This design was run with a modified .lib file in place of the original IHP SG13G2 PDK's. Gate delays, capacitances and power were changed (see the excerpt below), so these are not the results of the original IHP SG13G2. The PDK's .lef, .gds and wire RC files are unchanged.

File: src/rtl/ongorucu.sv
// Bimodal branch direction predictor: 2-bit saturating counters indexed by PC, trained by execute.
// Latency: prediction is combinational (0 cycles); training writes land on the next rising clk edge.
// Backpressure: none; every valid fetch is answered, and each yurut_gecerli cycle is one update.
module ongorucu #(
  parameter int IDX_BITS = 8
) (
  input  logic        clk,
  input  logic        rst,
  input  logic [31:0] getir_ps,
  input  logic [31:0] getir_buyruk,
  input  logic        getir_gecerli,
  input  logic [31:0] yurut_ps,
  input  logic [31:0] yurut_buyruk,
  input  logic        yurut_dallan,
  input  logic [31:0] yurut_dallan_ps,
  input  logic        yurut_gecerli,
  output logic        sonuc_dallan,
  output logic [31:0] sonuc_dallan_ps
);

  localparam int          ENTRIES = 1 << IDX_BITS;
  localparam logic [6:0]  OP_B    = 7'b1100011;
  localparam logic [6:0]  OP_JAL  = 7'b1101111;
  localparam logic [1:0]  CTR_RST = 2'b01;

  // 00 strong NT, 01 weak NT, 10 weak T, 11 strong T; bit 1 is the direction.
  logic [1:0] ctr [ENTRIES];

  logic [IDX_BITS-1:0] getir_idx;
  logic [IDX_BITS-1:0] yurut_idx;
  logic                getir_b;
  logic                getir_jal;
  logic [31:0]         b_imm;
  logic [31:0]         j_imm;
  logic                guncelle;

  // The resolved target and the PC/instruction bits above the index do not
  // influence the table; fold them here so they are visibly consumed.
  logic unused_bits;
  assign unused_bits = ^{yurut_dallan_ps, yurut_ps[31:IDX_BITS+2], yurut_ps[1:0],
                         yurut_buyruk[31:7]};

  assign getir_idx = getir_ps[IDX_BITS+1:2];
  assign yurut_idx = yurut_ps[IDX_BITS+1:2];

  // Only resolved conditional branches train; JAL and everything else are ignored.
  assign guncelle = yurut_gecerli && (yurut_buyruk[6:0] == OP_B);

  // Decode the fetched word and form the predicted direction and target.
  always_comb begin
    getir_b         = (getir_buyruk[6:0] == OP_B);
    getir_jal       = (getir_buyruk[6:0] == OP_JAL);
    b_imm           = {{20{getir_buyruk[31]}}, getir_buyruk[7], getir_buyruk[30:25],
                       getir_buyruk[11:8], 1'b0};
    j_imm           = {{12{getir_buyruk[31]}}, getir_buyruk[19:12], getir_buyruk[20],
                       getir_buyruk[30:21], 1'b0};
    sonuc_dallan    = 1'b0;
    sonuc_dallan_ps = getir_ps + 32'd4;
    if (getir_b) begin
      // Target is driven even when the counter says not-taken.
      sonuc_dallan_ps = getir_ps + b_imm;
      sonuc_dallan    = getir_gecerli && ctr[getir_idx][1];
    end else if (getir_jal) begin
      sonuc_dallan_ps = getir_ps + j_imm;
      sonuc_dallan    = getir_gecerli;
    end
  end

  // Counter table: reset to weak not-taken (wins over training), else saturate toward the outcome.
  always_ff @(posedge clk) begin
    if (rst) begin
      for (int i = 0; i < ENTRIES; i++) begin
        ctr[i] <= CTR_RST;
      end
    end else if (guncelle) begin
      if (yurut_dallan) begin
        if (ctr[yurut_idx] != 2'b11) ctr[yurut_idx] <= ctr[yurut_idx] + 2'b01;
      end else begin
        if (ctr[yurut_idx] != 2'b00) ctr[yurut_idx] <= ctr[yurut_idx] - 2'b01;
      end
    end
  end

endmodule

File: config.mk
export PLATFORM = ihp-sg13g2
export DESIGN_NAME = ongorucu
export DESIGN_NICKNAME = d
export VERILOG_FILES = /design/src/rtl/ongorucu.sv
export SDC_FILE = /design/constraint.sdc
export NUM_CORES = 1
export LEC_CHECK = 0
export BUFFER_PORTS_ARGS = -buffer_cell sg13g2_buf_4
export CAP_MARGIN = 5
export CORE_ASPECT_RATIO = 1.5
export CORE_MARGIN = 22
export CORE_UTILIZATION = 60
export CTS_CLUSTER_DIAMETER = 30
export DETAILED_ROUTE_END_ITERATION = 7
export GPL_ROUTABILITY_DRIVEN = 0
export GPL_TIMING_DRIVEN = 0
export LIB_FILES = /design/modified/sg13g2_stdcell_typ_1p20V_25C.lib
export PLACE_DENSITY_LB_ADDON = 0.2
export SLEW_MARGIN = 20
export SYNTH_ARGS = -nofsm -noshare
export SYNTH_HDL_FRONTEND = slang
export SYNTH_SLANG_ARGS = --single-unit
File: constraint.sdc
create_clock -name clk -period 4.3 [get_ports clk]
set_input_delay 0.215 -clock clk [delete_from_list [all_inputs] [get_ports clk]]
set_output_delay 0.215 -clock clk [all_outputs]
set_load 0.05 [all_outputs]
File: ihp-sg13g2_excerpts/config.mk
# Some lines of ihp-sg13g2/config.mk
# The design's config.mk overrides what is set with ?=.
export DONT_USE_CELLS += \
sg13g2_lgcp_1 \
sg13g2_sighold \
sg13g2_slgcp_1 \
sg13g2_dfrbp_2
export IO_PLACER_V ?= Metal2
export IO_PLACER_H ?= Metal3
export MIN_ROUTING_LAYER    ?= Metal2
export MAX_ROUTING_LAYER    ?= Metal5
File: ihp-sg13g2_excerpts/tech.lef
# Some lines of ihp-sg13g2/lef/sg13g2_tech.lef
LAYER Metal1
  TYPE ROUTING ;
  DIRECTION HORIZONTAL ;
  PITCH 0.42 ;
  WIDTH 0.16 ;
END Metal1
LAYER Metal2
  TYPE ROUTING ;
  DIRECTION VERTICAL ;
  PITCH 0.48 ;
  WIDTH 0.20 ;
END Metal2
LAYER Metal3
  TYPE ROUTING ;
  DIRECTION HORIZONTAL ;
  PITCH 0.42 ;
  WIDTH 0.20 ;
END Metal3
LAYER Metal4
  TYPE ROUTING ;
  DIRECTION VERTICAL ;
  PITCH 0.48 ;
  WIDTH 0.20 ;
END Metal4
LAYER Metal5
  TYPE ROUTING ;
  DIRECTION HORIZONTAL ;
  PITCH 0.42 ;
  WIDTH 0.20 ;
END Metal5
# Some lines of ihp-sg13g2/lef/sg13g2_stdcell.lef
SITE CoreSite
  CLASS CORE ;
  SIZE 0.48 BY 3.78 ;
END CoreSite
File: ihp-sg13g2_excerpts/setRC.tcl
# Some lines of ihp-sg13g2/setRC.tcl
# kohm/um and pF/um, for estimates until the routed wires are extracted.
set_layer_rc -layer Metal2 -resistance 2.53519E-03 -capacitance 1.69121E-04
set_layer_rc -layer Metal3 -resistance 1.54329E-03 -capacitance 1.82832E-04
set_layer_rc -layer Metal4 -resistance 6.31424E-04 -capacitance 1.66454E-04
set_layer_rc -layer Metal5 -resistance 6.84051E-04 -capacitance 8.57431E-05
set_wire_rc -signal -resistance 2.07259E-03 -capacitance 1.73072E-04
set_wire_rc -clock -resistance 2.48603E-03 -capacitance 1.44812E-04
File: ihp-sg13g2_excerpts/modified/cells.lib
/* modified .lib: these are not the original PDK's values */
/* Excerpt of the modified library that the flow read. Cells: for some kinds of gate, the type with
   the most total area after synthesis of run 1. Some cells of the worst setup path after layout of
   run 1 are included. Delay tables are given for some arcs of that path, cut to the rows and
   columns near its slews and loads. Of an arc's conditions, only those that set its delay on the
   path are kept. Further tables are examples, with their first few index points only. Other cells,
   attributes and tables are omitted. */
/* /design/modified/sg13g2_stdcell_typ_1p20V_25C.lib (modified) */
library (sg13g2_stdcell_typ_1p20V_25C) {
  delay_model : table_lookup;
  capacitive_load_unit (1,pf);
  leakage_power_unit : "1pW";
  time_unit : "1ns";
  voltage_unit : "1V";
  nom_voltage : 1.2;
  power_lut_template (POWER_7x7ds1) {
    variable_1 : input_transition_time;
    variable_2 : total_output_net_capacitance;
  }
  lu_table_template (TIMING_DELAY_7x7ds1) {
    variable_1 : input_net_transition;
    variable_2 : total_output_net_capacitance;
  }
  power_lut_template (passive_POWER_7x1ds1) {
    variable_1 : input_transition_time;
  }
  cell (sg13g2_a21oi_1) {
    area : 9.072;
    cell_leakage_power : 290.772;
    pin (Y) {
      direction : "output";
      function : "!((A1*A2)+B1)";
      max_capacitance : 0.3;
    }
    pin (A1) {
      direction : "input";
      capacitance : 0.00262211;
      rise_capacitance : 0.00259775;
      fall_capacitance : 0.00264647;
    }
    pin (A2) {
      direction : "input";
      capacitance : 0.00265306;
      rise_capacitance : 0.00269336;
      fall_capacitance : 0.00261275;
    }
    pin (B1) {
      direction : "input";
      capacitance : 0.00250411;
      rise_capacitance : 0.00256546;
      fall_capacitance : 0.00244278;
    }
  }
  cell (sg13g2_a22oi_1) {
    area : 10.8486;
    pin (Y) {
      direction : "output";
      function : "!((A1*A2)+(B1*B2))";
      max_capacitance : 0.3;
      timing () {
        related_pin : "A2";
        timing_sense : negative_unate;
        timing_type : combinational;
        when : "(A1 * B1)";
        cell_rise (TIMING_DELAY_7x7ds1) {
          index_1 ("0.0966, 0.174");
          index_2 ("0.001, 0.0234");
          values ( \
            "0.107896, 0.266622", \
            "0.13009, 0.300083" \
          );
        }
      }
    }
    pin (A1) {
      direction : "input";
      capacitance : 0.00270014;
      rise_capacitance : 0.0026801;
      fall_capacitance : 0.00272019;
    }
    pin (A2) {
      direction : "input";
      capacitance : 0.00269325;
      rise_capacitance : 0.00273794;
      fall_capacitance : 0.00264857;
    }
    pin (B1) {
      direction : "input";
      capacitance : 0.00264295;
      rise_capacitance : 0.00276229;
      fall_capacitance : 0.00252361;
    }
    pin (B2) {
      direction : "input";
      capacitance : 0.00262339;
      rise_capacitance : 0.00267855;
      fall_capacitance : 0.00256824;
    }
  }
  cell (sg13g2_and2_1) {
    area : 9.072;
    cell_leakage_power : 327.512;
    pin (X) {
      direction : "output";
      function : "(A*B)";
      max_capacitance : 0.3;
      timing () {
        related_pin : "A";
        timing_sense : positive_unate;
        timing_type : combinational;
        cell_rise (TIMING_DELAY_7x7ds1) {
          index_1 ("0.0186, 0.0966");
          index_2 ("0.001, 0.0234, 0.039");
          values ( \
            "0.101435, 0.206675, 0.273541", \
            "0.150685, 0.257415, 0.324164" \
          );
        }
      }
    }
    pin (A) {
      direction : "input";
      capacitance : 0.00236458;
      rise_capacitance : 0.00236626;
      fall_capacitance : 0.00236289;
    }
    pin (B) {
      direction : "input";
      capacitance : 0.00235859;
      rise_capacitance : 0.00240823;
      fall_capacitance : 0.00230895;
    }
  }
  cell (sg13g2_buf_1) {
    area : 7.2576;
    cell_leakage_power : 182.023;
    pin (X) {
      direction : "output";
      function : "A";
      max_capacitance : 0.3;
    }
    pin (A) {
      direction : "input";
      capacitance : 0.00178808;
      rise_capacitance : 0.00181126;
      fall_capacitance : 0.0017649;
    }
  }
  cell (sg13g2_buf_8) {
    area : 23.5872;
    pin (X) {
      direction : "output";
      function : "A";
      max_capacitance : 2.4;
      timing () {
        related_pin : "A";
        timing_sense : positive_unate;
        timing_type : combinational;
        cell_fall (TIMING_DELAY_7x7ds1) {
          index_1 ("0.0186, 0.0966");
          index_2 ("0.001, 0.1872, 0.312");
          values ( \
            "0.0838443, 0.171017, 0.218522", \
            "0.133263, 0.222045, 0.26963" \
          );
        }
      }
    }
    pin (A) {
      direction : "input";
      capacitance : 0.00676697;
      rise_capacitance : 0.00687999;
      fall_capacitance : 0.00665395;
    }
  }
  cell (sg13g2_dfrbpq_1) {
    area : 48.9888;
    cell_leakage_power : 1306.92;
    pin (Q) {
      direction : "output";
      function : "IQ";
      max_capacitance : 0.3;
      timing () {
        related_pin : "CLK";
        timing_sense : non_unate;
        timing_type : rising_edge;
        cell_rise (TIMING_DELAY_7x7ds1) {
          index_1 ("0.0186, 0.0966, 0.174");
          index_2 ("0.001, 0.0234, 0.039");
          values ( \
            "0.126613, 0.17946, 0.214546", \
            "0.157045, 0.210359, 0.245539", \
            "0.177837, 0.231053, 0.266224" \
          );
        }
      }
    }
    pin (CLK) {
      direction : "input";
      capacitance : 0.00229883;
      rise_capacitance : 0.00246456;
      fall_capacitance : 0.00210549;
      internal_power () {
        rise_power (passive_POWER_7x1ds1) {
          index_1 ("0.0186, 0.0966");
          values ( \
            "0.00817463, 0.00788877" \
          );
        }
      }
    }
    pin (D) {
      direction : "input";
      capacitance : 0.00117828;
      rise_capacitance : 0.00116991;
      fall_capacitance : 0.00118667;
    }
    pin (RESET_B) {
      direction : "input";
      capacitance : 0.00422193;
      rise_capacitance : 0.00423017;
      fall_capacitance : 0.00421506;
    }
    ff (IQ,IQN) {
      clear : "RESET_B'";
      clocked_on : "CLK";
      next_state : "D";
    }
  }
  cell (sg13g2_inv_1) {
    area : 5.4432;
    cell_leakage_power : 107.105;
    pin (Y) {
      direction : "output";
      function : "!(A)";
      max_capacitance : 0.3;
      timing () {
        related_pin : "A";
        timing_sense : negative_unate;
        timing_type : combinational;
        cell_rise (TIMING_DELAY_7x7ds1) {
          index_1 ("0.0186, 0.0966");
          index_2 ("0.001, 0.0234, 0.039");
          values ( \
            "0.0211816, 0.0874438, 0.131981", \
            "0.0410284, 0.1312, 0.177512" \
          );
        }
      }
    }
    pin (A) {
      direction : "input";
      capacitance : 0.00186384;
      rise_capacitance : 0.00189748;
      fall_capacitance : 0.00183021;
    }
  }
  cell (sg13g2_mux2_1) {
    area : 18.144;
    pin (X) {
      direction : "output";
      function : "(!S*A0)+(S*A1)";
      max_capacitance : 0.3;
      timing () {
        related_pin : "S";
        timing_sense : negative_unate;
        timing_type : combinational;
        when : "(A0 * !A1)";
        cell_rise (TIMING_DELAY_7x7ds1) {
          index_1 ("0.0966, 0.174, 0.3294");
          index_2 ("0.001, 0.0234");
          values ( \
            "0.15184, 0.222573", \
            "0.172964, 0.243671", \
            "0.202947, 0.273719" \
          );
        }
      }
    }
    pin (A0) {
      direction : "input";
      capacitance : 0.00183516;
      rise_capacitance : 0.00186319;
      fall_capacitance : 0.00180713;
    }
    pin (A1) {
      direction : "input";
      capacitance : 0.00190384;
      rise_capacitance : 0.00193175;
      fall_capacitance : 0.00187593;
    }
    pin (S) {
      direction : "input";
      capacitance : 0.0033332;
      rise_capacitance : 0.00336375;
      fall_capacitance : 0.00330266;
    }
  }
  cell (sg13g2_mux4_1) {
    area : 38.1024;
    cell_leakage_power : 953.199;
    pin (X) {
      direction : "output";
      function : "(A0*(!S0*!S1))+(A1*(S0*!S1))+(A2*(!S0*S1))+(A3*(S0*S1))";
      max_capacitance : 0.3;
      internal_power () {
        related_pin : "S1";
        rise_power (POWER_7x7ds1) {
          index_1 ("0.0186, 0.0966, 0.174");
          index_2 ("0.001, 0.0234, 0.039");
          values ( \
            "0.00684155, 0.00711682, 0.00715886", \
            "0.00711148, 0.00744489, 0.00746678", \
            "0.00736167, 0.00761385, 0.00768009" \
          );
        }
      }
    }
    pin (A0) {
      direction : "input";
      capacitance : 0.00183638;
      rise_capacitance : 0.00186508;
      fall_capacitance : 0.00180769;
    }
    pin (A1) {
      direction : "input";
      capacitance : 0.00182143;
      rise_capacitance : 0.00184836;
      fall_capacitance : 0.0017945;
    }
    pin (A2) {
      direction : "input";
      capacitance : 0.00183549;
      rise_capacitance : 0.00186305;
      fall_capacitance : 0.00180794;
    }
    pin (A3) {
      direction : "input";
      capacitance : 0.00187625;
      rise_capacitance : 0.00190304;
      fall_capacitance : 0.00184947;
    }
    pin (S0) {
      direction : "input";
      capacitance : 0.00544419;
      rise_capacitance : 0.00648824;
      fall_capacitance : 0.00440015;
    }
    pin (S1) {
      direction : "input";
      capacitance : 0.00331191;
      rise_capacitance : 0.00334838;
      fall_capacitance : 0.00327545;
    }
  }
  cell (sg13g2_nand2_1) {
    area : 7.2576;
    cell_leakage_power : 128.368;
    pin (Y) {
      direction : "output";
      function : "!(A*B)";
      max_capacitance : 0.3;
    }
    pin (A) {
      direction : "input";
      capacitance : 0.00259734;
      rise_capacitance : 0.00263488;
      fall_capacitance : 0.0025598;
    }
    pin (B) {
      direction : "input";
      capacitance : 0.00268031;
      rise_capacitance : 0.00278643;
      fall_capacitance : 0.00257418;
    }
  }
  cell (sg13g2_nand2_2) {
    area : 10.8864;
    pin (Y) {
      direction : "output";
      function : "!(A*B)";
      max_capacitance : 0.6;
      timing () {
        related_pin : "A";
        timing_sense : negative_unate;
        timing_type : combinational;
        cell_fall (TIMING_DELAY_7x7ds1) {
          index_1 ("0.174, 0.3294, 0.6408");
          index_2 ("0.001, 0.0468");
          values ( \
            "0.058041, 0.197609", \
            "0.0732821, 0.25192", \
            "0.0953674, 0.332862" \
          );
        }
      }
    }
    pin (A) {
      direction : "input";
      capacitance : 0.00503246;
      rise_capacitance : 0.0051158;
      fall_capacitance : 0.00494913;
    }
    pin (B) {
      direction : "input";
      capacitance : 0.00514182;
      rise_capacitance : 0.00535708;
      fall_capacitance : 0.00492655;
    }
  }
  cell (sg13g2_nand4_1) {
    area : 10.8864;
    pin (Y) {
      direction : "output";
      function : "!(A*B*C*D)";
      max_capacitance : 0.3;
      timing () {
        related_pin : "A";
        timing_sense : negative_unate;
        timing_type : combinational;
        cell_fall (TIMING_DELAY_7x7ds1) {
          index_1 ("0.174, 0.3294, 0.6408");
          index_2 ("0.001, 0.0234");
          values ( \
            "0.0976349, 0.290635", \
            "0.122942, 0.348311", \
            "0.16002, 0.440031" \
          );
        }
      }
    }
    pin (A) {
      direction : "input";
      capacitance : 0.00258393;
      rise_capacitance : 0.00261222;
      fall_capacitance : 0.00255562;
    }
    pin (B) {
      direction : "input";
      capacitance : 0.00270931;
      rise_capacitance : 0.00279628;
      fall_capacitance : 0.00262232;
    }
    pin (C) {
      direction : "input";
      capacitance : 0.00272616;
      rise_capacitance : 0.00282458;
      fall_capacitance : 0.00262775;
    }
    pin (D) {
      direction : "input";
      capacitance : 0.00269941;
      rise_capacitance : 0.00280914;
      fall_capacitance : 0.00258968;
    }
  }
  cell (sg13g2_nor2_1) {
    area : 7.2576;
    cell_leakage_power : 139.311;
    pin (Y) {
      direction : "output";
      function : "!(A+B)";
      max_capacitance : 0.3;
      internal_power () {
        related_pin : "B";
        rise_power (POWER_7x7ds1) {
          index_1 ("0.0186, 0.0966");
          index_2 ("0.001, 0.0234");
          values ( \
            "0.00197527, 0.00234472", \
            "0.0019015, 0.00212074" \
          );
        }
      }
    }
    pin (A) {
      direction : "input";
      capacitance : 0.00297987;
      rise_capacitance : 0.00295194;
      fall_capacitance : 0.0030078;
    }
    pin (B) {
      direction : "input";
      capacitance : 0.00286068;
      rise_capacitance : 0.00293291;
      fall_capacitance : 0.00278843;
    }
  }
  cell (sg13g2_nor2_2) {
    area : 10.8864;
    pin (Y) {
      direction : "output";
      function : "!(A+B)";
      max_capacitance : 0.3;
      timing () {
        related_pin : "B";
        timing_sense : negative_unate;
        timing_type : combinational;
        cell_fall (TIMING_DELAY_7x7ds1) {
          index_1 ("0.0186, 0.0966");
          index_2 ("0.001, 0.0234");
          values ( \
            "0.0181765, 0.0438016", \
            "0.0355426, 0.0800858" \
          );
        }
      }
    }
    pin (A) {
      direction : "input";
      capacitance : 0.00568725;
      rise_capacitance : 0.00564245;
      fall_capacitance : 0.00573206;
    }
    pin (B) {
      direction : "input";
      capacitance : 0.00549223;
      rise_capacitance : 0.0056361;
      fall_capacitance : 0.00534836;
    }
  }
  cell (sg13g2_o21ai_1) {
    area : 9.072;
    cell_leakage_power : 198.825;
    pin (Y) {
      direction : "output";
      function : "!((A1+A2)*B1)";
      max_capacitance : 0.3;
      timing () {
        related_pin : "A1";
        timing_sense : negative_unate;
        timing_type : combinational;
        cell_rise (TIMING_DELAY_7x7ds1) {
          index_1 ("0.0186, 0.0966");
          index_2 ("0.001, 0.0234, 0.039");
          values ( \
            "0.0655047, 0.219154, 0.324364", \
            "0.0934413, 0.250911, 0.356399" \
          );
        }
      }
    }
    pin (A1) {
      direction : "input";
      capacitance : 0.00262981;
      rise_capacitance : 0.00270206;
      fall_capacitance : 0.00255756;
    }
    pin (A2) {
      direction : "input";
      capacitance : 0.00260567;
      rise_capacitance : 0.00275148;
      fall_capacitance : 0.00245985;
    }
    pin (B1) {
      direction : "input";
      capacitance : 0.00250351;
      rise_capacitance : 0.0025737;
      fall_capacitance : 0.00243332;
    }
  }
  cell (sg13g2_or2_1) {
    area : 9.072;
    cell_leakage_power : 306.77;
    pin (X) {
      direction : "output";
      function : "(A+B)";
      max_capacitance : 0.3;
      timing () {
        related_pin : "A";
        timing_sense : positive_unate;
        timing_type : combinational;
        cell_rise (TIMING_DELAY_7x7ds1) {
          index_1 ("0.0186, 0.0966");
          index_2 ("0.001, 0.0234");
          values ( \
            "0.06764, 0.146809", \
            "0.112236, 0.192034" \
          );
        }
      }
    }
    pin (A) {
      direction : "input";
      capacitance : 0.00241938;
      rise_capacitance : 0.00241011;
      fall_capacitance : 0.00242863;
    }
    pin (B) {
      direction : "input";
      capacitance : 0.00225118;
      rise_capacitance : 0.00230198;
      fall_capacitance : 0.00220036;
    }
  }
  cell (sg13g2_tiehi) {
    area : 7.2576;
    cell_leakage_power : 98.7124;
    pin (L_HI) {
      direction : "output";
      function : "1";
    }
  }
  cell (sg13g2_xnor2_1) {
    area : 14.5152;
    cell_leakage_power : 321.366;
    pin (Y) {
      direction : "output";
      function : "!(A^B)";
      max_capacitance : 0.3;
      timing () {
        related_pin : "A";
        timing_sense : non_unate;
        timing_type : combinational;
        cell_rise (TIMING_DELAY_7x7ds1) {
          index_1 ("0.0186, 0.0966, 0.174");
          index_2 ("0.001, 0.0234, 0.039");
          values ( \
            "0.0456927, 0.156589, 0.232131", \
            "0.0688278, 0.18361, 0.259458", \
            "0.0831996, 0.206948, 0.283452" \
          );
        }
      }
    }
    pin (A) {
      direction : "input";
      capacitance : 0.00404769;
      rise_capacitance : 0.00407159;
      fall_capacitance : 0.00402379;
    }
    pin (B) {
      direction : "input";
      capacitance : 0.00366358;
      rise_capacitance : 0.00367892;
      fall_capacitance : 0.00364825;
    }
  }
}
Results with the modified .lib:
* The excerpt's cells in the synthesized netlist of run 1
Instances and area:
- dfrbpq_1 | count 512, total area 25082.3 µm²
- mux4_1 | count 237, total area 9030.3 µm²
- mux2_1 | count 375, total area 6804.0 µm²
- nor2_1 | count 338, total area 2453.1 µm²
- buf_1 | count 265, total area 1923.3 µm²
- nand2_1 | count 231, total area 1676.5 µm²
- or2_1 | count 149, total area 1351.7 µm²
- a21oi_1 | count 137, total area 1242.9 µm²
- o21ai_1 | count 134, total area 1215.6 µm²
- buf_8 | count 37, total area 872.7 µm²
- nand2_2 | count 47, total area 511.7 µm²
- nor2_2 | count 47, total area 511.7 µm²
- xnor2_1 | count 33, total area 479.0 µm²
- a22oi_1 | count 39, total area 423.1 µm²
- and2_1 | count 27, total area 244.9 µm²
- nand4_1 | count 10, total area 108.9 µm²
- inv_1 | count 19, total area 103.4 µm²
- tiehi | count 1, total area 7.3 µm²
- types not in the excerpt (20) | count 665, total area 7397.3 µm²
- total | count 3303, total area 61439.6 µm²

* Slew, load and delay along the final worst setup path of run 1
Loads are pin plus wire capacitance. Wire resistance can move a delay away from a plain table lookup.
Launch: path kind input-to-reg, arrival at the input port 0.2150 ns
Arc by arc:
- buf_4 | arc A to X, edge in and out rise to rise, wire delay to the input 0.0002 ns, input slew 0.0003 ns, fanout 2, load 0.0219 pF, arc delay 0.1037 ns
- buf_4 | arc A to X, edge in and out rise to rise, wire delay to the input 0.0003 ns, input slew 0.0492 ns, fanout 8, load 0.1379 pF, arc delay 0.2533 ns
- buf_2 | arc A to X, edge in and out rise to rise, wire delay to the input 0.0028 ns, input slew 0.1984 ns, fanout 3, load 0.0380 pF, arc delay 0.2419 ns
- buf_4 | arc A to X, edge in and out rise to rise, wire delay to the input 0.0013 ns, input slew 0.1190 ns, fanout 8, load 0.1292 pF, arc delay 0.2899 ns
- buf_4 | arc A to X, edge in and out rise to rise, wire delay to the input 0.0161 ns, input slew 0.1888 ns, fanout 3, load 0.0586 pF, arc delay 0.2590 ns
- buf_4 | arc A to X, edge in and out rise to rise, wire delay to the input 0.0003 ns, input slew 0.1031 ns, fanout 8, load 0.1139 pF, arc delay 0.2708 ns
- mux4_1 | arc S0 to X, edge in and out rise to fall, wire delay to the input 0.0001 ns, input slew 0.1665 ns, fanout 1, load 0.0320 pF, arc delay 0.3665 ns
- a22oi_1 | arc A2 to Y, edge in and out fall to rise, wire delay to the input 0.0015 ns, input slew 0.1328 ns, fanout 1, load 0.0134 pF, arc delay 0.2092 ns
- nand4_1 | arc A to Y, edge in and out rise to fall, wire delay to the input 0.0003 ns, input slew 0.1796 ns, fanout 2, load 0.0150 pF, arc delay 0.2194 ns
- nor2_2 | arc B to Y, edge in and out fall to rise, wire delay to the input 0.0003 ns, input slew 0.1997 ns, fanout 2, load 0.0112 pF, arc delay 0.1030 ns
- nor2_2 | arc B to Y, edge in and out rise to fall, wire delay to the input 0.0001 ns, input slew 0.0832 ns, fanout 2, load 0.0061 pF, arc delay 0.0419 ns
- a221oi_1 | arc A2 to Y, edge in and out fall to rise, wire delay to the input 0.0000 ns, input slew 0.0274 ns, fanout 1, load 0.0089 pF, arc delay 0.2271 ns
- buf_8 | arc A to X, edge in and out rise to rise, wire delay to the input 0.0001 ns, input slew 0.2060 ns, fanout 2, load 0.0159 pF, arc delay 0.1752 ns
- buf_1 | arc A to X, edge in and out rise to rise, wire delay to the input 0.0004 ns, input slew 0.0405 ns, fanout 8, load 0.0479 pF, arc delay 0.2559 ns
- nand2b_2 | arc B to Y, edge in and out rise to fall, wire delay to the input 0.0003 ns, input slew 0.2658 ns, fanout 2, load 0.0118 pF, arc delay 0.1052 ns
- buf_8 | arc A to X, edge in and out fall to fall, wire delay to the input 0.0001 ns, input slew 0.0791 ns, fanout 3, load 0.0193 pF, arc delay 0.1308 ns
- buf_1 | arc A to X, edge in and out fall to fall, wire delay to the input 0.0002 ns, input slew 0.0327 ns, fanout 8, load 0.0542 pF, arc delay 0.2424 ns
- nor2_2 | arc B to Y, edge in and out fall to rise, wire delay to the input 0.0018 ns, input slew 0.2287 ns, fanout 1, load 0.0092 pF, arc delay 0.0987 ns
- buf_8 | arc A to X, edge in and out rise to rise, wire delay to the input 0.0001 ns, input slew 0.0798 ns, fanout 7, load 0.0403 pF, arc delay 0.1341 ns
- buf_8 | arc A to X, edge in and out rise to rise, wire delay to the input 0.0010 ns, input slew 0.0461 ns, fanout 3, load 0.0207 pF, arc delay 0.1023 ns
- buf_1 | arc A to X, edge in and out rise to rise, wire delay to the input 0.0002 ns, input slew 0.0328 ns, fanout 8, load 0.0436 pF, arc delay 0.2361 ns
- nand2_2 | arc A to Y, edge in and out rise to fall, wire delay to the input 0.0010 ns, input slew 0.2429 ns, fanout 2, load 0.0142 pF, arc delay 0.1097 ns
- mux2_1 | arc S to X, edge in and out fall to rise, wire delay to the input 0.0003 ns, input slew 0.1225 ns, fanout 1, load 0.0015 pF, arc delay 0.1604 ns
At the end point: arrival 4.5800 ns, required time 4.6445 ns, slack 0.0646 ns

Results with the modified .lib:
==> results of run 1 <==
==> synth_stat cells, types with 60 or more instances <==
cell,instances,area (sq um)
nor3_1,102,925
mux2_1,375,6800
nand3_1,60,544
buf_1,265,1920
nor2b_1,258,2340
nor2_1,338,2450
nand2_1,231,1680
or2_1,149,1350
a21oi_1,137,1240
o21ai_1,134,1220
mux4_1,237,9030
dfrbpq_1,512,25100
==> cells in the final DEF (no fill, tap or decap), types with 3 or more instances in the layout <==
| master | n |
|---|---|
| or4_1 | 5 |
| buf_4 | 95 |
| and2_1 | 27 |
| nor2_2 | 47 |
| nor3_2 | 8 |
| nand4_1 | 10 |
| nand2_1 | 231 |
| and3_1 | 14 |
| nor4_2 | 3 |
| dfrbpq_1 | 512 |
| nor2b_1 | 258 |
| nor2_1 | 338 |
| nor4_1 | 13 |
| nand3_1 | 60 |
| or3_1 | 5 |
| tiehi | 512 |
| a21o_1 | 18 |
| nand2_2 | 47 |
| inv_1 | 19 |
| a22oi_1 | 39 |
| a21oi_1 | 137 |
| mux2_1 | 375 |
| mux4_1 | 237 |
| inv_2 | 23 |
| inv_4 | 33 |
| xor2_1 | 23 |
| nand2b_1 | 24 |
| a221oi_1 | 26 |
| buf_2 | 76 |
| and4_1 | 5 |
| nand3b_1 | 4 |
| xnor2_1 | 33 |
| nor3_1 | 102 |
| buf_16 | 152 |
| inv_8 | 4 |
| buf_1 | 490 |
| or2_1 | 149 |
| buf_8 | 37 |
| o21ai_1 | 134 |
==> cell families after synthesis <==
family,Yosys count
buffers and inverters,415
multiplexers,612
AO/OA/AOI/OAI,354
XOR/XNOR,56
AND/OR/NAND/NOR,1353
other,1
flip-flops,512
==> worst max-delay path, delay by kind of cell <==
kind | cells | cell delay (ns)
buffers and inverters | 13 | 2.69
and+or+nand+nor | 6 | 0.68
muxes | 2 | 0.53
AOI/OAI and AO/OA | 2 | 0.44
==> final timing paths <==
kind                                   from           to  slack, ns  cells past startpoint
worst min register to register  ctr[248][1]  ctr[248][1]       0.25                      2
worst min-delay path            yurut_ps[7]    ctr[0][0]       0.21                      4
worst max-delay path            yurut_ps[5]   ctr[86][1]       0.06                     23
worst max register to register   ctr[55][0]   ctr[86][1]       0.80                     19
==> metrics by stage <==
stage / std cells / setup TNS, ns / utilization (%)
final: 4328 / 0 / 73.5
after floorplan: 3814 / 0 / -
after global placement: 3871 / 0 / 64.9
after global routing: 4328 / 0 / 73.5
after detailed placement: 4114 / -572.96 / 66.6
after CTS: 4328 / 0 / 73.5
==> layer usage <==
metal   global-route usage [%]  part of all wire (%)  vias up
Metal2                    44.8                    44    14400
Metal5                       0                  0.47        -
Metal3                    22.9                    36     2527
Metal1                       -                     -    13700
Metal4                    8.07                    20      144
==> power groups by stage <==
stage / clock network [mW] / logic (mW) / registers, mW
after floorplan: 0 / 0.609 / 4.55
after global placement: 0 / 0.941 / 4.55
after detailed placement: 0 / 1.04 / 4.55
after CTS: 5.71 / 1.05 / 4.51
after global routing: 5.91 / 1.13 / 4.51
final: 5.76 / 1.09 / 4.51
==> timing repair <==
action	4_1_cts	5_1_grt
gates resized for setup	13	10
endpoints found under the setup margin	512	66
endpoints found under the hold margin	0	0
==> final cells by class <==
type | instances | area [sq um] | share of cell area [%]
Clock inverter | 60 | 599 | 0.801
Tie cell | 512 | 3720 | 4.97
Buffer | 396 | 4410 | 5.90
Timing Repair Buffer | 300 | 2650 | 3.55
Clock buffer | 154 | 6330 | 8.47
Multi-Input combinational cell | 2375 | 31800 | 42.6
Inverter | 19 | 103 | 0.138
Sequential cell | 512 | 25100 | 33.6
==> results.ini, run 1 <==
[outcome]
status=complete, but fails checks
violations=fanout limit

[critical_path]
required_ns=4.64
start_kind=input pin
cpMostUsedCell=buf_4
crit_arrival_ns=4.58
crit_chain=buf_4 > buf_4 > buf_2 > buf_4 > buf_4 > buf_4 > mux4_1 > a22oi_1 > nand4_1 > nor2_2 > nor2_2 > a221oi_1 > buf_8 > buf_1 > nand2b_2 > buf_8 > buf_1 > nor2_2 > buf_8 > buf_8 > buf_1 > nand2_2 > mux2_1
critPathSlowestCell=mux4_1
endpoint_kind=register
path_max_fanout=8
worst-setup-path-type=input pin to register
max_stage_delay_ns=0.37

[synth]
synth-simple-area-share_pct=19.0
ys_ff_latch=512
synth.yosys.seq_area_share_pct=40.8
ys_warn_count=1
synthXorXnorAreaFrac_pct=1.32
synth.avg_cell_area_sq_um=18.6
synth-compound-area-share_pct=5.68
syn_area_sq_um=61400
synth_mux_area_share_pct=25.8
synth_comb_area_leader=multiplexers
synth_cells=3303
synth-main-ff-cell=dfrbpq_1
yosys.cell_types.count=38

[clock_network]
clkTransAtPathRegs_ns=0.03
cts_tree=done
htreeDepth=4
cts.sinks=512
clockRootBuffer=buf_16
postCtsSetupBuffers=0
cts_made_buffers=124
clk_latency_ns=0.44
cts_hold_buf=0
clockBufferDepth=3

[cells_and_area]
stdcell_area_sq_um=74700
n_fill_cell=4289
largest_reg_flops=512
drive_gt1_share_pct=12.2
top_register=ctr
top_regs=ctr: 512 flops
antennaDiodeCount=0
nNetsFinal=4405
area_growth_pct=21.6

[drt]
num_vias=30800
drt-initial-drc-count=3744
drc=0
wl_um=188000
wl_metal3_um=67100
wl_metal2_um=83300
ant_nets=0
wire_per_inst_um=43.5
via_per_inst=7.11
metal4_length_um=36900
firstDrtPassIters=5

[timing]
finalHoldViolCount=0
tightest_slew_ns=0.833
fin_hold_ws_ns=0.210
drv_slew=0
fin_ws_ns=0.0646
fanout_violations=1
setup_viol=0
max_freq_mhz=236
rsz0062_at_grt=no
period_needed_ns=4.24
fin_skew_ns=0.0158
period_share_pct=98.5
maxSlewHeadroom_pct=66.8

[run]
cap_violations=0

[pwr]
p_int_mw=8.94
pwr-share-seq_pct=39.7
power_density_nw_per_um2=152
pwr-share-clk_pct=50.7
p_total_mw=11.4
p_sw_mw=2.41
swShare_pct=21.3
p_comb_share_pct=9.6
ir_worst_vdd_v=0.00486
p_leak_nw=4120

[global_route]
antenna_found_initial=1
grt_pass1_wl_um=258000
overflow=0
grt_pass1_vias=28100
grt_max_degree=17
grt_util_all_layers_pct=18.1

[place]
place_hpwl_um=148000
pre_cts_slack_ns=-1.60
io_buffer_count=57
postPlaceCellArea_sq_um=67700

[hold_path]
hold_class=input pin to register

[die]
fp-row-count=103
core_area_sq_um=102000
tap_cells=0
start_util_pct=60.4
fp.dieW_um=305
die_height_um=436
die_area_sq_um=133000
pin_count=198

Note: power is estimated with default switching activity, not from simulation.
==> run 2, diff against run 1 <==
--- a/config.mk
+++ b/config.mk
@@ -9,7 +9,7 @@
 export CAP_MARGIN = 5
 export CORE_ASPECT_RATIO = 1.5
 export CORE_MARGIN = 22
-export CORE_UTILIZATION = 60
+export CORE_UTILIZATION = 40
 export CTS_CLUSTER_DIAMETER = 30
 export DETAILED_ROUTE_END_ITERATION = 7
 export GPL_ROUTABILITY_DRIVEN = 0
==> constraint.sdc (replaced) <==
create_clock -name clk -period 3.6 [get_ports clk]
set_input_delay 0.18 -clock clk [delete_from_list [all_inputs] [get_ports clk]]
set_output_delay 0.18 -clock clk [all_outputs]
set_load 0.05 [all_outputs]
Results with the modified .lib:
==> run 2 against run 1 <==
Against the previous run:
- the flow finishes with violations (fanout limit, setup timing)
- cell count rose by 0.76%
- clock power rose by 48%
- worst setup slack got worse by 0.078 ns
- worst hold slack got worse by 0.0099 ns
- global-route usage fell by 4.6 points
- clock skew rose by 0.0091 ns
- core utilization fell by 23 points
- cell area rose by 2.8%
- via count fell by 3.3%
- die area rose by 43%
- critical path depth fell by 2
- first-iteration DRC count fell by 24%
- critical path type unchanged
- largest power group unchanged
- highest routed layer unchanged
==> results.ini, run 2 (synthesis gave the netlist of run 1 again) <==
[pwr]
p_comb_share_pct=8.8
pwr-share-clk_pct=56.0
pwr-share-seq_pct=35.3
p_leak_nw=9260
power_density_nw_per_um2=199
p_sw_mw=3.14
swShare_pct=20.5
ir_worst_vdd_v=0.00424
p_int_mw=12.1

[cells_and_area]
drive_gt1_share_pct=14.0
final_cell_mix=512 x dfrbpq_1, 512 x tiehi, 443 x buf_1
top_regs=ctr: 512 flops
antennaDiodeCount=0
largest_reg_flops=512
area_growth_pct=25.1
nNetsFinal=4446
top_register=ctr
n_fill_cell=8414

[critical_path]
critPathSlowestCell=and4_2
worstSetupStartpoint=yurut_ps[3]
crit_cells=21
crit_arrival_ns=4.03
reg2reg_to=ctr[226][1]
rr_startpoint=ctr[114][0]
cp_top_family=buffers and inverters
rr_worst_depth=16
endpoint_kind=register
path_max_fanout=8
endpoint=ctr[226][1]
crit_chain=buf_4 > buf_8 > buf_8 > buf_4 > buf_4 > buf_8 > mux4_1 > mux4_1 > a22oi_1 > nand4_1 > nor2_2 > nor2_2 > a221oi_1 > buf_8 > buf_2 > and4_2 > buf_8 > buf_16 > buf_2 > nand2_2 > mux2_1
start_kind=input pin
worst-path-buf-inv=11
ff2ff_setup_slack_ns=0.15
cpMostUsedCell=buf_8
worst-setup-path-type=input pin to register
required_ns=4.02
max_stage_delay_ns=0.44

[drt]
ant_nets=0
drc=0
firstDrtPassIters=5
wl_um=201000
via_per_inst=6.83
num_vias=29800
drt-initial-drc-count=2847
wire_per_inst_um=46.1

[place]
io_buffer_count=57
pre_cts_slack_ns=-2.74
place_hpwl_um=162000

[timing]
fin_skew_ns=0.0249
maxSlewHeadroom_pct=67.2
period_needed_ns=3.61
drv_slew=0
fin_hold_ws_ns=0.200
fanout_violations=1
setup_viol=4
tightest_slew_ns=0.822
fin_ws_ns=-0.0133
max_freq_mhz=277
finalHoldViolCount=0
period_share_pct=100

[clock_network]
postCtsSetupBuffers=0
htreeDepth=5
cts.sinks=512
clockBufferDepth=4
clkTransAtPathRegs_ns=0.03
clk_latency_ns=0.53
cts_made_buffers=164
cts_tree=done
clockRootBuffer=buf_16

[die]
start_util_pct=40.4
die_area_sq_um=191000
fp.dieW_um=364
pin_count=198
die_height_um=524
core_area_sq_um=152000
fp-row-count=126
tap_cells=0

[global_route]
grt_pass1_wl_um=270000
overflow=0
grt_util_all_layers_pct=13.5
grt_max_degree=17
grt_pass1_vias=28200
antenna_found_initial=4

[hold_path]
hold_class=input pin to register
holdPathStages=5

[outcome]
status=complete, but fails checks
violations=fanout limit, setup timing

[run]
cap_violations=0

## run 2: cell count changes in the layout (fill, tap and decap cells not counted), moves of 12 or more
cell,previous run,this run
buf_8,37,49
inv_4,33,16
buf_16,152,194
buf_2,76,109
buf_4,95,107
buf_1,490,443
## run 2: worst min path at each step
stage,from,to,slack (ns)
6_report,rst,ctr[207][1],0.20
5_1_grt,rst,ctr[207][1],0.14
3_5_place_dp,ctr[242][1],ctr[242][1],0.24
2_1_floorplan,ctr[241][1],ctr[241][1],0.23
4_1_cts,rst,ctr[207][1],0.10
3_3_place_gp,ctr[255][1],ctr[255][1],0.24
## run 2: per-layer routing
layer / up-vias / global-route usage (%) / wire (um)
Metal1: 13800 / - / -
Metal2: 14200 / 33.9 / 98000
Metal3: 1783 / 17.9 / 74800
Metal4: 51 / 4.31 / 27700
Metal5: - / 0.0982 / 714
## run 2: through the flow
stage	total power [mW]	util [%]	cells	setup TNS, ns	area, sq um
6_report	15.3	50.5	4361	-0.0266	76900
3_3_place_gp	6.61	43.3	3871	-34.55	66000
4_1_cts	15.2	50.4	4362	0	76700
5_1_grt	15.6	50.5	4361	-0.0207	76900
2_1_floorplan	6.17	-	3814	0	65100
3_5_place_dp	6.75	44.5	4114	-1141.76	67700
## run 2: layout make-up
cell class,instances,area (sq um),area share [%]
Multi-Input combinational cell,2375,31900,41.5
Buffer,395,4420,5.76
Tie cell,512,3720,4.84
Clock inverter,39,341,0.444
Timing Repair Buffer,302,2980,3.88
Sequential cell,512,25100,32.6
Clock buffer,207,8340,10.8
Inverter,19,103,0.135
## run 2: timing repair
action / CTS / global route
pin swaps: 1 / 2
endpoints found under the hold margin: 2 / 0
gates resized for setup: 76 / 34
endpoints found under the setup margin: 524 / 128
hold buffers: 2 / 0
## run 2: power groups by stage
stage	combinational [mW]	sequential, mW	clock [mW]
2_1_floorplan	0.728	5.44	0
3_5_place_dp	1.31	5.44	0
4_1_cts	1.31	5.39	8.53
3_3_place_gp	1.17	5.44	0
5_1_grt	1.41	5.39	8.82
6_report	1.34	5.39	8.55
## run 2: worst min-delay path, cell delays in order
cell and delay, ns:
buf_1 0.20, inv_1 0.08, buf_1 0.13, nand2_1 0.05
o21ai_1 0.05
